File: config.mk
export PLATFORM = asap7
export DESIGN_NAME = ahb_reg_slave_ctrl_flat
export DESIGN_NICKNAME = d
export VERILOG_FILES = /design/src/rtl/ahb_slave_pkg.sv /design/src/rtl/ahb_reg_slave_ctrl_if.sv /design/src/rtl/ahb_reg_slave_ctrl_addr_map.sv /design/src/rtl/ahb_reg_slave_ctrl.sv /design/src/flat_wrapper.sv
export SDC_FILE = /design/constraint.sdc
export NUM_CORES = 1
export LEC_CHECK = 0
export BUFFER_PORTS_ARGS = -buffer_cell BUFx2_ASAP7_75t_R
export CAP_MARGIN = 40
export CORE_MARGIN = 2.5
export CORE_UTILIZATION = 30
export CORNER = WC
export CTS_CLUSTER_DIAMETER = 5
export DETAILED_ROUTE_END_ITERATION = 8
export PLACE_DENSITY = 0.57
export SYNTH_ARGS = -nofsm -noshare
export SYNTH_HDL_FRONTEND = slang
export SYNTH_HIERARCHICAL = 1
export SYNTH_MINIMUM_KEEP_SIZE = 0
export SYNTH_SLANG_ARGS = --single-unit
File: constraint.sdc
# times in ps, capacitances in fF
create_clock -name hclk -period 580 [get_ports hclk]
set_clock_uncertainty 20 [all_clocks]
set_input_delay 0 -clock hclk [delete_from_list [all_inputs] [get_ports hclk]]
set_output_delay 0 -clock hclk [all_outputs]
set_load 0.5 [all_outputs]
File: src/rtl/ahb_slave_pkg.sv
// Shared types and constants for the AHB register slave: FSM states, AHB
// encodings, default register map and the sized write-merge helper.
package ahb_slave_pkg;

  typedef enum logic [1:0] {
    ST_IDLE = 2'd0,
    ST_WAIT = 2'd1,
    ST_ERR1 = 2'd2,
    ST_ERR2 = 2'd3
  } state_t;

  typedef enum logic [2:0] {
    SEL_NONE,
    SEL_ERR,
    SEL_PAYLOAD,
    SEL_EXT,
    SEL_DSIZE
  } reg_sel_t;

  localparam logic [1:0] HTRANS_IDLE   = 2'b00;
  localparam logic [1:0] HTRANS_BUSY   = 2'b01;
  localparam logic [1:0] HTRANS_NONSEQ = 2'b10;
  localparam logic [1:0] HTRANS_SEQ    = 2'b11;

  localparam logic [2:0] HSIZE_BYTE = 3'd0;
  localparam logic [2:0] HSIZE_HALF = 3'd1;
  localparam logic [2:0] HSIZE_WORD = 3'd2;

  localparam int unsigned DEF_ERR_STATUS_ADDR = 1;
  localparam int unsigned DEF_PAYLOAD_ADDR    = 2;
  localparam int unsigned DEF_DATA_SIZE_ADDR  = 4;

  // Byte lanes outside the transfer size keep their old value.
  function automatic logic [31:0] merge_write(input logic [31:0] old_val,
                                              input logic [31:0] wdata,
                                              input logic [2:0]  size);
    logic [31:0] r;
    r       = old_val;
    r[7:0]  = wdata[7:0];
    if (size != HSIZE_BYTE) r[15:8]  = wdata[15:8];
    if (size == HSIZE_WORD) r[31:16] = wdata[31:16];
    return r;
  endfunction

endpackage

File: src/rtl/ahb_reg_slave_ctrl_if.sv
// AHB-lite slave bus bundle for the register slave.
// Handshake: an address phase is taken on a rising edge when hsel_x, hreadyin,
// hreadyout and htrans[1] are all high; its data phase ends on the first edge
// with hreadyout high, where hresp/hrdata are valid and hwdata is consumed.
interface ahb_reg_slave_ctrl_if;
  logic        hsel_x;
  logic        hwrite;
  logic        hreadyin;
  logic [2:0]  haddr;
  logic [1:0]  htrans;
  logic [2:0]  hsize;
  logic [31:0] hwdata;
  logic [31:0] hrdata;
  logic        hreadyout;
  logic        hresp;

  modport master (
    output hsel_x, hwrite, hreadyin, haddr, htrans, hsize, hwdata,
    input  hrdata, hreadyout, hresp
  );

  modport slave (
    input  hsel_x, hwrite, hreadyin, haddr, htrans, hsize, hwdata,
    output hrdata, hreadyout, hresp
  );
endinterface

File: src/rtl/ahb_reg_slave_ctrl_addr_map.sv
// Combinational address/size decode: selects the target register and flags
// illegal accesses (unmapped, oversized, or writes to the status register).
module AHB_address_mapping
  import ahb_slave_pkg::*;
#(
  parameter int unsigned ERR_STATUS_ADDRESS = DEF_ERR_STATUS_ADDR,
  parameter int unsigned PAYLOAD_ADDRESS    = DEF_PAYLOAD_ADDR,
  parameter int unsigned DATA_SIZE_ADDRESS  = DEF_DATA_SIZE_ADDR
) (
  input  logic [2:0] haddr,
  input  logic       hwrite,
  input  logic [2:0] hsize,
  output reg_sel_t   sel,
  output logic       err
);

  always_comb begin
    sel = SEL_NONE;
    err = 1'b0;
    if (haddr == 3'(ERR_STATUS_ADDRESS)) begin
      sel = SEL_ERR;
      err = hwrite || (hsize > HSIZE_HALF);
    end else if (haddr == 3'(PAYLOAD_ADDRESS)) begin
      sel = SEL_PAYLOAD;
      err = (hsize > HSIZE_WORD);
    end else if (haddr == 3'(PAYLOAD_ADDRESS + 1)) begin
      sel = SEL_EXT;
      err = (hsize > HSIZE_HALF);
    end else if (haddr == 3'(DATA_SIZE_ADDRESS)) begin
      sel = SEL_DSIZE;
      err = (hsize > HSIZE_HALF);
    end else begin
      err = 1'b1;
    end
  end

endmodule

File: src/rtl/ahb_reg_slave_ctrl.sv
// AHB-lite register slave: payload, payload-extension and data-size registers,
// an error counter, optional OKAY wait states and two-cycle ERROR responses.
module ahb_reg_slave_ctrl
  import ahb_slave_pkg::*;
#(
  parameter int unsigned ERR_STATUS_ADDRESS = DEF_ERR_STATUS_ADDR,
  parameter int unsigned PAYLOAD_ADDRESS    = DEF_PAYLOAD_ADDR,
  parameter int unsigned DATA_SIZE_ADDRESS  = DEF_DATA_SIZE_ADDR,
  parameter int unsigned WAIT_STATES        = 0
) (
  input  logic                  hclk,
  input  logic                  hresetn,
  ahb_reg_slave_ctrl_if.slave   bus,
  output logic [31:0]           payload_q,
  output logic [15:0]           payload_ext_q,
  output logic [15:0]           data_size_q,
  output logic [15:0]           err_count,
  output state_t                dbg_state
);

  state_t     state, state_nxt;
  logic [1:0] wait_cnt, wait_cnt_nxt;
  reg_sel_t   dec_sel;
  logic       dec_err;
  logic       active, accept, complete_ok;

  // Only OKAY transfers occupy the data-phase slot; errors are tracked by the FSM.
  logic       dp_valid;
  reg_sel_t   dp_sel;
  logic       dp_write;
  logic [2:0] dp_size;

  AHB_address_mapping #(
    .ERR_STATUS_ADDRESS (ERR_STATUS_ADDRESS),
    .PAYLOAD_ADDRESS    (PAYLOAD_ADDRESS),
    .DATA_SIZE_ADDRESS  (DATA_SIZE_ADDRESS)
  ) u_map (
    .haddr  (bus.haddr),
    .hwrite (bus.hwrite),
    .hsize  (bus.hsize),
    .sel    (dec_sel),
    .err    (dec_err)
  );

  assign active      = !(bus.htrans == HTRANS_IDLE || bus.htrans == HTRANS_BUSY);
  assign accept      = bus.hsel_x && bus.hreadyin && active && bus.hreadyout;
  assign complete_ok = (state == ST_IDLE) && dp_valid;
  assign dbg_state   = state;

  always_ff @(posedge hclk or negedge hresetn) begin
    if (!hresetn) begin
      state    <= ST_IDLE;
      wait_cnt <= 2'd0;
    end else begin
      state    <= state_nxt;
      wait_cnt <= wait_cnt_nxt;
    end
  end

  always_comb begin
    state_nxt    = state;
    wait_cnt_nxt = wait_cnt;
    case (state)
      ST_IDLE, ST_ERR2: begin
        state_nxt = ST_IDLE;
        if (accept) begin
          if (dec_err) begin
            state_nxt = ST_ERR1;
          end else if (WAIT_STATES != 0) begin
            state_nxt    = ST_WAIT;
            wait_cnt_nxt = 2'(WAIT_STATES);
          end
        end
      end
      // The completing cycle of a waited transfer is spent back in IDLE.
      ST_WAIT: begin
        wait_cnt_nxt = wait_cnt - 2'd1;
        if (wait_cnt == 2'd1) state_nxt = ST_IDLE;
      end
      ST_ERR1: state_nxt = ST_ERR2;
      default: state_nxt = ST_IDLE;
    endcase
  end

  always_comb begin
    bus.hreadyout = 1'b1;
    bus.hresp     = 1'b0;
    bus.hrdata    = 32'h0;
    case (state)
      ST_WAIT: bus.hreadyout = 1'b0;
      ST_ERR1: begin
        bus.hreadyout = 1'b0;
        bus.hresp     = 1'b1;
      end
      ST_ERR2: bus.hresp = 1'b1;
      default: ;
    endcase
    if (dp_valid && !dp_write && (state == ST_IDLE || state == ST_WAIT)) begin
      case (dp_sel)
        SEL_ERR:     bus.hrdata = {16'h0, err_count};
        SEL_PAYLOAD: bus.hrdata = payload_q;
        SEL_EXT:     bus.hrdata = {16'h0, payload_ext_q};
        SEL_DSIZE:   bus.hrdata = {16'h0, data_size_q};
        default:     bus.hrdata = 32'h0;
      endcase
    end
  end

  always_ff @(posedge hclk or negedge hresetn) begin
    if (!hresetn) begin
      dp_valid <= 1'b0;
      dp_sel   <= SEL_NONE;
      dp_write <= 1'b0;
      dp_size  <= 3'd0;
    end else if (bus.hreadyout) begin
      dp_valid <= accept && !dec_err;
      if (accept) begin
        dp_sel   <= dec_sel;
        dp_write <= bus.hwrite;
        dp_size  <= bus.hsize;
      end
    end
  end

  always_ff @(posedge hclk or negedge hresetn) begin
    if (!hresetn) begin
      payload_q     <= 32'h0;
      payload_ext_q <= 16'h0;
      data_size_q   <= 16'h0;
    end else if (complete_ok && dp_write) begin
      case (dp_sel)
        SEL_PAYLOAD: payload_q     <= merge_write(payload_q, bus.hwdata, dp_size);
        SEL_EXT:     payload_ext_q <= 16'(merge_write({16'h0, payload_ext_q}, bus.hwdata, dp_size));
        SEL_DSIZE:   data_size_q   <= 16'(merge_write({16'h0, data_size_q}, bus.hwdata, dp_size));
        default: ;
      endcase
    end
  end

  // Counts on ERR1 entry, which is exactly an accepted erroring address phase.
  always_ff @(posedge hclk or negedge hresetn) begin
    if (!hresetn) begin
      err_count <= 16'h0;
    end else if (accept && dec_err && err_count != 16'hFFFF) begin
      err_count <= err_count + 16'd1;
    end
  end

endmodule

File: src/flat_wrapper.sv
// flat-port wrapper written by rule: the top's interface ports become plain ports
module ahb_reg_slave_ctrl_flat import ahb_slave_pkg::*;
#(
  parameter int unsigned ERR_STATUS_ADDRESS = DEF_ERR_STATUS_ADDR,
  parameter int unsigned PAYLOAD_ADDRESS    = DEF_PAYLOAD_ADDR,
  parameter int unsigned DATA_SIZE_ADDRESS  = DEF_DATA_SIZE_ADDR,
  parameter int unsigned WAIT_STATES        = 0
)
  (hclk, hresetn, payload_q, payload_ext_q, data_size_q, err_count, dbg_state, bus_hsel_x, bus_hwrite, bus_hreadyin, bus_haddr, bus_htrans, bus_hsize, bus_hwdata, bus_hrdata, bus_hreadyout, bus_hresp);
  ahb_reg_slave_ctrl_if bus_i ();
  input  logic hclk;
  input  logic hresetn;
  output logic [31:0] payload_q;
  output logic [15:0] payload_ext_q;
  output logic [15:0] data_size_q;
  output logic [15:0] err_count;
  output state_t dbg_state;
  input wire logic [$bits(bus_i.hsel_x)-1:0] bus_hsel_x;
  input wire logic [$bits(bus_i.hwrite)-1:0] bus_hwrite;
  input wire logic [$bits(bus_i.hreadyin)-1:0] bus_hreadyin;
  input wire logic [$bits(bus_i.haddr)-1:0] bus_haddr;
  input wire logic [$bits(bus_i.htrans)-1:0] bus_htrans;
  input wire logic [$bits(bus_i.hsize)-1:0] bus_hsize;
  input wire logic [$bits(bus_i.hwdata)-1:0] bus_hwdata;
  output wire logic [$bits(bus_i.hrdata)-1:0] bus_hrdata;
  output wire logic [$bits(bus_i.hreadyout)-1:0] bus_hreadyout;
  output wire logic [$bits(bus_i.hresp)-1:0] bus_hresp;
  assign bus_i.hsel_x = bus_hsel_x;
  assign bus_i.hwrite = bus_hwrite;
  assign bus_i.hreadyin = bus_hreadyin;
  assign bus_i.haddr = bus_haddr;
  assign bus_i.htrans = bus_htrans;
  assign bus_i.hsize = bus_hsize;
  assign bus_i.hwdata = bus_hwdata;
  assign bus_hrdata = bus_i.hrdata;
  assign bus_hreadyout = bus_i.hreadyout;
  assign bus_hresp = bus_i.hresp;
  ahb_reg_slave_ctrl #(.ERR_STATUS_ADDRESS(ERR_STATUS_ADDRESS), .PAYLOAD_ADDRESS(PAYLOAD_ADDRESS), .DATA_SIZE_ADDRESS(DATA_SIZE_ADDRESS), .WAIT_STATES(WAIT_STATES)) u_core (.hclk(hclk), .hresetn(hresetn), .bus(bus_i), .payload_q(payload_q), .payload_ext_q(payload_ext_q), .data_size_q(data_size_q), .err_count(err_count), .dbg_state(dbg_state));
endmodule
==> impl_metrics.ini, run 1 <==
[status]
status = complete, no violations

[timing]
fin_tns_setup_ps = 0
slew_violations = 0
worst_pin_slew_ps = 192.9
hold_viol_final = 0
finalCriticalPeriod_ps = 546.7
finalSetupViolCount = 0
slew_headroom_pct = 39.72
setup_ws_ps = 33.33
rsz0062_at_grt = no
fmax_mhz = 1829
whs_ps = 4.343
fin_crit_sh_pct = 94.25

[logic_synthesis]
synth_warnings = 34
avgSynthCellArea_um2 = 0.1406
synth_fa_ha_area_share_pct = 0
netlist_instances = 517
netlist_area_um2 = 72.71
synthSimpleGateAreaFrac_pct = 19.81
synth_comb_area_leader = simple AND/OR/NAND/NOR gates
ys_types = 30
synth-seq-cells = 92
ys_seq_area_share_pct = 47.96
synth_xor_area_share_pct = 3.529
synth-compound-area-share_pct = 19.17

[clock_network]
cts_root_buffer = BUFx4
cts_buffer_depth = 2
cts_tree = done
cts.sinks = 92
cts_max_level = 3
clk_pin_slew_ps = 47
numCtsBuffers = 9
clk_latency_ps = 97

[global_route]
grt.overflow.total = 0
grt_use_total_pct = 6.172
grt_pass1_wl_mm = 3.311
grt_start_max_net_pins = 66
grt_pass1_vias = 5833

[die]
rows = 56
fp.dieW_um = 20.57
initial_core_util_pct = 31.03
ios = 161
die_height_um = 20.57
core_um2 = 234.3
fp.dieArea_um2 = 423.0

[route]
routed_via_density = 6.229
vias = 6397
wl_mm = 2.227
drtIter0Drc = 156
dr.pass1.iters = 4
wl_per_cell_um = 2.168
detail-route-antenna-nets = 0
drcViolationCount = 0

[job]
drv_cap = 0

[worst_hold_path]
min_path_type = primary input to flip-flop

[setup_path]
critical_path_class = flip-flop to output pin
crit_path_start_kind = flip-flop
critical_path_buf_inv_count = 3
crit_family = buffers and inverters
cp_data_required_time_ps = 560
reg2reg_slack_ps = 81
max_stage_delay_ps = 112
arrival_ps = 527
critPathSlowestCell = DFFASRHQNx1
critPathCaptureType = output pin
worstPathMaxFanout = 49
worstPathCellList = INVx1 -> AND3x2 -> BUFx10 -> AO22x1 -> OA21x2 -> BUFx2

[layout]
nets = 955
final_area_um2 = 103.3
stdcell_count = 1027
n_antenna_cell = 0
drive_above_1_share_pct = 44.59
area_growth_pct = 42.05

[place]
dp.cells = 857
portBuffers = 159
dpl-instance-area_um2 = 90.03
hpwl_mm = 1.668
gp_congestion = 0.5117
place_ws_ps = 100.6

[pwr]
peakVddDrop_mv = 1.960
p_per_area_nw_per_um2 = 4147
leakagePower_nw = 1236
## worst reg2reg max path: cells and delay by family (launching register included)
kind	cells	stage delay, ps
AND/OR/NAND/NOR	2	152
AO/OA/AOI/OAI	1	21
buffers and inverters	4	168
flip-flops	1	112
## kinds of logic (layout without fill, tap and decap cells)
group                  count (synthesis)  count (layout)
AND/OR/NAND/NOR                      148             148
buffers and inverters                131             438
AO/OA/AOI/OAI                        130             130
flip-flops                            92              92
XOR/XNOR                              15              15
other                                  1              92
## stage by stage
step	utilization, %	total power [W]
final	44.08	0.0004283
after detailed placement	38.42	0.0003363
after floorplan	-	0.0002911
after global routing	44.08	0.0004492
after global placement	38.42	0.0003355
after CTS	43.95	0.0004311
## layout make-up
cell class / count / area [um2]
fillers: 1279 / 131.0
clock inverters: 7 / 0.9185
multi-input cells: 293 / 30.94
clock buffers: 9 / 0.9185
repair buffers: 326 / 24.12
well taps: 112 / 3.266
tie cells: 92 / 4.024
flip-flops and latches: 92 / 34.88
inverters: 96 / 4.228
## final timing paths
| check | from | endpoint | cells after the start |
|---|---|---|---|
| worst min register to register | u_core/err_count[15] | u_core/err_count[15] | 1 |
| worst min-delay path | bus_hwdata[8] | u_core/payload_q[8] | 5 |
| worst max-delay path | u_core/dp_sel[1] | bus_hrdata[4] | 6 |
| max in group asynchronous | hresetn | u_core/payload_ext_q[11] | 6 |
| worst max register to register | u_core/dp_sel[1] | u_core/payload_q[19] | 7 |
| min in group asynchronous | hresetn | u_core/err_count[0] | 6 |
## power by group
group	switching (W)	internal [W]
sequential	0.0000294	0.000135
combinational	0.0000983	0.0000794
clock	0.0000565	0.0000283
total	0.000184	0.000243
## routing by layer
| layer | share of wire, % | wire length [um] | vias to the layer above | GRT usage, % |
|---|---|---|---|---|
| M1 | - | - | 2450 | - |
| M2 | 36 | 807 | 3500 | 12.64 |
| M3 | 47 | 1040 | 330 | 11.96 |
| M4 | 11 | 236 | 113 | 2.939 |
| M5 | 6.4 | 143 | 4 | 2.706 |
| M6 | 0 | 0 | 0 | 0 |
| M7 | 0 | 0 | - | 0 |
## registers in the layout (all words and copies together), names as in the netlist
signal,flops
u_core/dp_valid,1
u_core/dp_sel,3
u_core/wait_cnt,2
u_core/payload_ext_q,16
u_core/err_count,16
u_core/payload_q,32
u_core/dp_write,1
u_core/dp_size,3
u_core/dbg_state,2
u_core/data_size_q,16
## placed cells by master, fill, tap and decap left out, types with 2 or more instances in the layout
cell type,instances
NOR3x1,3
AND3x2,3
AO21x1,48
INVx5,2
AND2x2,3
BUFx2,319
AND3x1,58
NAND2x1,7
INVx4,2
NOR2x1,6
BUFx3,3
AND4x1,21
OR4x1,32
TIEHIx1,92
XNOR2x2,4
OA21x2,46
NAND3x1,2
AO22x1,16
OR2x2,3
DFFASRHQNx1,92
BUFx4,10
OAI22x1,17
XNOR2x1,11
INVx2,2
INVx1,94
OR3x1,5
OR4x2,2
## Yosys cell counts
master / n / share of area (%)
NAND3x2: 1 / 0.40
NOR2x1: 6 / 0.72
BUFx3: 2 / 0.24
AO22x1: 16 / 2.9
XNOR2x1: 11 / 2.6
AND4x1: 21 / 2.9
OR3x1: 6 / 0.72
OR4x1: 32 / 4.5
NOR3x1: 3 / 0.66
OAI21x1: 1 / 0.16
BUFx2: 32 / 3.2
OR4x2: 2 / 0.32
DFFASRHQNx1: 92 / 48
TIEHIx1: 1 / 0.060
AND3x1: 59 / 7.1
OA21x2: 46 / 6.5
INVx1: 94 / 5.7
INVx2: 2 / 0.16
NAND2x1: 7 / 0.84
AO21x1: 48 / 5.8
AO31x2: 1 / 0.32
AND3x2: 2 / 0.28
NAND3x1: 2 / 0.44
XNOR2x2: 4 / 0.88
OAI22x1: 17 / 3.4
AOI21x1: 1 / 0.16
AND2x2: 3 / 0.36
OR5x1: 1 / 0.16
OR2x2: 3 / 0.36
BUFx6f: 1 / 0.20
## what timing repair did
action | in CTS | in global routing
endpoints found under the setup margin | 8 | 12
hold buffers | 151 | 3
endpoints found under the hold margin | 137 | 6
setup buffers | 0 | 0
No activity file was read; power rests on OpenSTA's default activity.
==> run 2, diff against run 1 <==
--- a/config.mk
+++ b/config.mk
@@ -8,11 +8,12 @@
 export BUFFER_PORTS_ARGS = -buffer_cell BUFx2_ASAP7_75t_R
 export CAP_MARGIN = 40
 export CORE_MARGIN = 2.5
-export CORE_UTILIZATION = 30
+export CORE_UTILIZATION = 25
 export CORNER = WC
 export CTS_CLUSTER_DIAMETER = 5
 export DETAILED_ROUTE_END_ITERATION = 8
-export PLACE_DENSITY = 0.57
+export GPL_TIMING_DRIVEN = 0
+export PLACE_DENSITY = 0.51
 export SYNTH_ARGS = -nofsm -noshare
 export SYNTH_HDL_FRONTEND = slang
 export SYNTH_HIERARCHICAL = 1
==> run 2 against run 1 <==
  * Setup slack better by 3.7 ps
  * Critical path depth did not move
  * Clock-buffer cell count grew 1
  * Global-route usage decreased by 0.13 points
  * Clock power down 0.6%
  * Combinational power rose by 8%
  * Flip-flop and latch count did not move
  * Sequential power is essentially flat
==> impl_metrics.ini, run 2 (synthesized netlist as in run 1, its figures left out) <==
[place]
dp.cells = 893
dpl-instance-area_um2 = 92.57
gp_congestion = 0.5305
hpwl_mm = 1.903
portBuffers = 159

[die]
core_um2 = 284.7
initial_core_util_pct = 25.53
rows = 62
die_height_um = 22.05
fp.dieW_um = 22.05
ios = 161
fp.dieArea_um2 = 486.4

[timing]
hold_viol_final = 0
worst_pin_slew_ps = 169.0
fin_crit_sh_pct = 93.62
fin_tns_setup_ps = 0
slew_headroom_pct = 47.19
finalSetupViolCount = 0
slew_violations = 0
rsz0062_at_grt = no
fmax_mhz = 1842
finalCriticalPeriod_ps = 543.0

[global_route]
grt_start_max_net_pins = 37
grt_use_total_pct = 6.040
grt.overflow.total = 0
grt_pass1_vias = 6124
grt_pass1_wl_mm = 3.612

[layout]
nFillCells = 1526
n_antenna_cell = 0
nets = 979
largest_reg_flops = 32
stdcell_count = 1062
layout_common_cells = BUFx2 (342), INVx1 (94), DFFASRHQNx1 (92), TIEHIx1 (92), AND3x1 (58)
drive_above_1_share_pct = 45.84
area_growth_pct = 44.94
final_area_um2 = 105.4
layout_commonest_cell = BUFx2
top_register = u_core/payload_q

[setup_path]
cp_data_required_time_ps = 560
worstPathMaxFanout = 10
arrival_ps = 523
critical_path_class = flip-flop to output pin
crit_path_start_kind = flip-flop
critPathCaptureType = output pin

[pwr]
peakVddDrop_mv = 1.352
p_int_w = 0.0002513
p_per_area_nw_per_um2 = 4197
clkPwrFrac_pct = 19.1
sequentialPowerShare_pct = 37.2
leakagePower_nw = 1280
switchingPower_w = 0.0001897
sw_frac_of_total_pct = 42.89
p_comb_share_pct = 43.7

[worst_hold_path]
min_path_type = primary input to flip-flop

[status]
status = complete, no violations

[route]
detail-route-antenna-nets = 0
dr.pass1.iters = 4
vias = 6553
routed_via_density = 6.170
wl_per_cell_um = 2.329
drcViolationCount = 0
wl_mm = 2.473
drtIter0Drc = 120

[clock_network]
cts_buffer_depth = 2
clk_pin_slew_ps = 43
cts_tree = done
cts.sinks = 92
numCtsBuffers = 9
cts_max_level = 3
clk_latency_ps = 99
cts_root_buffer = BUFx4

[job]
drv_cap = 0
==> run 2: what timing repair did <==
item,CTS,global route
gates resized for setup,0,3
setup endpoints to repair,0,19
setup buffers,0,0
hold buffers,152,2
endpoints found under the hold margin,132,3
==> run 2: through the flow <==
stage / setup slack [ps] / power (W) / util [%] / hold WS [ps]
3_5_place_dp: 91.11 / 0.0003512 / 32.51 / 5.174
4_1_cts: 15.33 / 0.0004451 / 36.94 / 0.8063
3_3_place_gp: 89.57 / 0.0003496 / 32.27 / 22.81
2_1_floorplan: 137.1 / 0.0002911 / - / -48.25
6_report: 37.00 / 0.0004423 / 37.01 / 5.390
5_1_grt: 8.693 / 0.0004631 / 37.01 / 0.2832
==> run 2: power groups by stage <==
stage	sequential (W)	clock (W)	combinational [W]
finish	0.000165	0.0000843	0.000193
global placement	0.000168	0	0.000181
global route	0.000167	0.0000904	0.000206
floorplan	0.000163	0	0.000128
detailed placement	0.000168	0	0.000183
CTS	0.000165	0.0000855	0.000195
==> run 2: final timing paths <==
kind                                       from              endpoint  slack (ps)  depth (start not counted)
min in group asynchronous               hresetn  u_core/err_count[15]          22                          6
hold / removal                       bus_hwrite       u_core/dp_write           5                          6
max in group asynchronous               hresetn     u_core/dp_size[0]         335                          8
setup reg to reg            u_core/dbg_state[1]   u_core/err_count[8]          87                          5
setup / recovery               u_core/dp_sel[1]        bus_hrdata[18]          37                          6
hold reg to reg            u_core/err_count[15]  u_core/err_count[15]          80                          1
==> run 2: layout make-up <==
| class | instances | area (um2) | share of cell area, % |
|---|---|---|---|
| flip-flops and latches | 92 | 34.88 | 33.09 |
| multi-input cells | 293 | 30.92 | 29.34 |
| repair buffers | 315 | 23.49 | 22.29 |
| inverters | 96 | 4.228 | 4.012 |
| tie cells | 92 | 4.024 | 3.818 |
| well taps | 124 | 3.616 | 3.431 |
| plain buffers | 35 | 2.683 | 2.546 |
| clock buffers | 10 | 1.094 | 1.038 |
| clock inverters | 5 | 0.4520 | 0.4289 |
==> run 2: critical path, stage by stage (launching register included) <==
cell and delay [ps]:
DFFASRHQNx1 112, INVx1 44, AND3x1 73, BUFx3 57
BUFx2 62, AND3x1 47, BUFx2 28
==> run 2: metal layers <==
layer	wire (um)	vias up	GRT usage, %
M1	-	2498	-
M2	955	3623	12.95
M3	1097	341	11.21
M4	293	89	3.529
M5	126	2	2.022
M6	0	0	0
M7	0	-	0
==> run 3, diff against run 2 <==
--- a/config.mk
+++ b/config.mk
@@ -16,6 +16,4 @@
 export PLACE_DENSITY = 0.51
 export SYNTH_ARGS = -nofsm -noshare
 export SYNTH_HDL_FRONTEND = slang
-export SYNTH_HIERARCHICAL = 1
-export SYNTH_MINIMUM_KEEP_SIZE = 0
 export SYNTH_SLANG_ARGS = --single-unit
==> constraint.sdc (replaced) <==
# times in ps, capacitances in fF
create_clock -name hclk -period 630 [get_ports hclk]
set_clock_uncertainty 20 [all_clocks]
set_input_delay 0 -clock hclk [delete_from_list [all_inputs] [get_ports hclk]]
set_output_delay 0 -clock hclk [all_outputs]
set_load 0.5 [all_outputs]
==> run 3 against run 2 <==
  * Design area grew 0.24%
  * Critical path type unchanged
  * Synthesized cell count is 0.97% lower
  * Clock-buffer cell count rose by 3
  * Combinational power decreased by 17%
==> impl_metrics.ini, run 3 <==
[pwr]
p_comb_share_pct = 40.7
leakagePower_nw = 1335
p_int_w = 0.0002364
sequentialPowerShare_pct = 38.8
p_per_area_nw_per_um2 = 3742
switchingPower_w = 0.0001575
clkPwrFrac_pct = 20.5
sw_frac_of_total_pct = 39.85
power.total_w = 0.0003952
peakVddDrop_mv = 0.9164

[route]
wl_m3_mm = 1.105
vias = 6435
routed_via_density = 5.947
dr.pass1.iters = 4
dr_wl_m4_um = 224
detail-route-antenna-nets = 0
drtIter0Drc = 131
wl_per_cell_um = 2.209
wl_m2_um = 931
drcViolationCount = 0
wl_mm = 2.390

[layout]
nets = 1000
area_growth_pct = 48.71
nFillCells = 1465
layout_commonest_cell = BUFx2
drive_above_1_share_pct = 46.15
n_antenna_cell = 0
postLayoutCoreUtil_pct = 38.19
top_register = u_core.payload_q
largest_reg_flops = 32
multiInputGateArea_um2 = 29.34
register_area_um2 = 34.88
layout_common_cells = BUFx2 (369), INVx1 (98), DFFASRHQNx1 (92), TIEHIx1 (92), AO21x1 (74)

[clock_network]
cts_tree = done
clk_latency_ps = 98
cts_max_level = 3
cts_root_buffer = BUFx4
cts.sinks = 92
clk_pin_slew_ps = 43
ctsResizeCount = 0
numCtsBuffers = 9
cts_buffer_depth = 2

[logic_synthesis]
ys_types = 31
synth-seq-cells = 92
synth_common_cells = INVx1 (98), DFFASRHQNx1 (92), AO21x1 (74)
synth_top_area_share_pct = 49.10
avgSynthCellArea_um2 = 0.1387
ys_async_sr_fraction_pct = 100.0
yosys.area.top_type = DFFASRHQNx1
synthFlopType = DFFASRHQNx1
synth_warnings = 1
netlist_instances = 512
netlist_area_um2 = 71.03
ys_seq_area_share_pct = 49.10
yosysMostFrequentCell = INVx1
yosys-top-cells-area = DFFASRHQNx1 (49%), AO21x1 (9.1%), NOR2x1 (7.8%)

[place]
gp_congestion = 0.5185
portBuffers = 159
hpwl_mm = 1.791

[setup_path]
arrival_ps = 550
worstPathMaxFanout = 10
worstPathCellList = INVx1 -> OR3x1 -> BUFx2 -> BUFx2 -> OAI22x1 -> OA21x2 -> BUFx2
crit_family = buffers and inverters
critical_path_buf_inv_count = 4
ff2ff_path_depth = 8
crit_path_start_kind = flip-flop
critical_path_class = flip-flop to output pin
critPathCaptureType = output pin
cpMostUsedCell = BUFx2
critPathSlowestCell = DFFASRHQNx1
cp_data_required_time_ps = 610
crit_cells = 7
max_stage_delay_ps = 118

[job]
drv_cap = 0

[worst_hold_path]
min_path_type = primary input to flip-flop
worstHoldPathCells = 5

[die]
fp.dieW_um = 21.86
core_um2 = 276.6
die_height_um = 21.86
rows = 61
fp.dieArea_um2 = 477.7
initial_core_util_pct = 25.68
ios = 161

[status]
status = complete, no violations

[timing]
rsz0062_at_grt = no
worst_pin_slew_ps = 236.3
hold_viol_final = 0
slew_headroom_pct = 26.16
fmax_mhz = 1756
fin_crit_sh_pct = 90.41
finalCriticalPeriod_ps = 569.6
fin_tns_setup_ps = 0
slew_violations = 0
finalSetupViolCount = 0

[global_route]
grt_use_total_pct = 6.005
grt_pass1_wl_mm = 3.557
grt_pass1_vias = 6174
grt_start_max_net_pins = 34
grt.overflow.total = 0
[run 3: changes by cell type in the layout (fill, tap and decap cells not counted), moves of 26 or more]
cell	before	now
OR4x1	32	1
NOR2x1	6	63
BUFx2	342	369
AO21x1	48	74
AND3x1	58	32
[run 3: area by class of cell]
cell class	instances	area share, %
tap	122	3.368
clock inverter	3	0.2208
timing repair buffer	341	24.03
buffer	32	2.305
tie	92	3.810
inverter	99	4.113
clock buffer	13	1.366
multi-input combinational	288	27.77
sequential	92	33.02
[run 3: stage by stage]
step | hold slack, ps | instances | area, um2 | setup WS [ps]
final | 6.361 | 1082 | 105.6 | 60.40
after global routing | 5.081 | 1082 | 105.6 | 35.82
after CTS | 1.406 | 1082 | 105.6 | 57.74
after detailed placement | 13.40 | 886 | 90.83 | 72.78
after global placement | 16.26 | 884 | 90.16 | 71.43
after floorplan | -48.25 | 603 | 75.01 | 108.4
[run 3: worst paths after layout]
kind                                              to                 from  slack (ps)
max in group asynchronous       u_core.payload_q[16]              hresetn         420
worst max register to register  u_core.payload_q[16]     u_core.dp_sel[1]          61
min in group asynchronous       u_core.err_count[13]              hresetn          13
worst min-delay path                u_core.dp_sel[1]        bus_htrans[1]           6
worst min register to register   u_core.err_count[9]  u_core.err_count[9]          83
worst max-delay path                   bus_hrdata[9]     u_core.dp_sel[0]          60
[run 3: per-layer routing]
layer / share of wire, % / vias to the layer above / global-route usage [%]
M6: 0 / 0 / 0
M3: 46 / 320 / 11.82
M7: 0 / - / 0
M4: 9.4 / 108 / 2.672
M1: - / 2443 / -
M2: 39 / 3564 / 12.70
M5: 5.4 / 0 / 2.205
[run 3: timing repair]
action / CTS / global route
hold buffers: 180 / 0
hold endpoints to repair: 164 / 0
setup buffers: 0 / 0
[run 3: cell families after synthesis]
group | Yosys count | synth area share [%]
AO/OA/AOI/OAI | 143 | 21.22
AND/OR/NAND/NOR | 131 | 16.75
buffers and inverters | 131 | 9.544
flip-flops | 92 | 49.10
XOR/XNOR | 14 | 3.325
other | 1 | 0.06158
[run 3: worst min-delay path: stages]
cell and delay, ps:
BUFx2 19, AND4x1 46, INVx1 28, AO21x1 35
BUFx2 26
[run 3: power groups by stage]
stage	Combinational, W	Sequential, W	Clock (W)
5_1_grt	0.000171	0.000156	0.0000864
3_5_place_dp	0.000143	0.000157	0
3_3_place_gp	0.000142	0.000157	0
6_report	0.000161	0.000153	0.0000810
2_1_floorplan	0.0000991	0.000151	0
4_1_cts	0.000162	0.000154	0.0000824
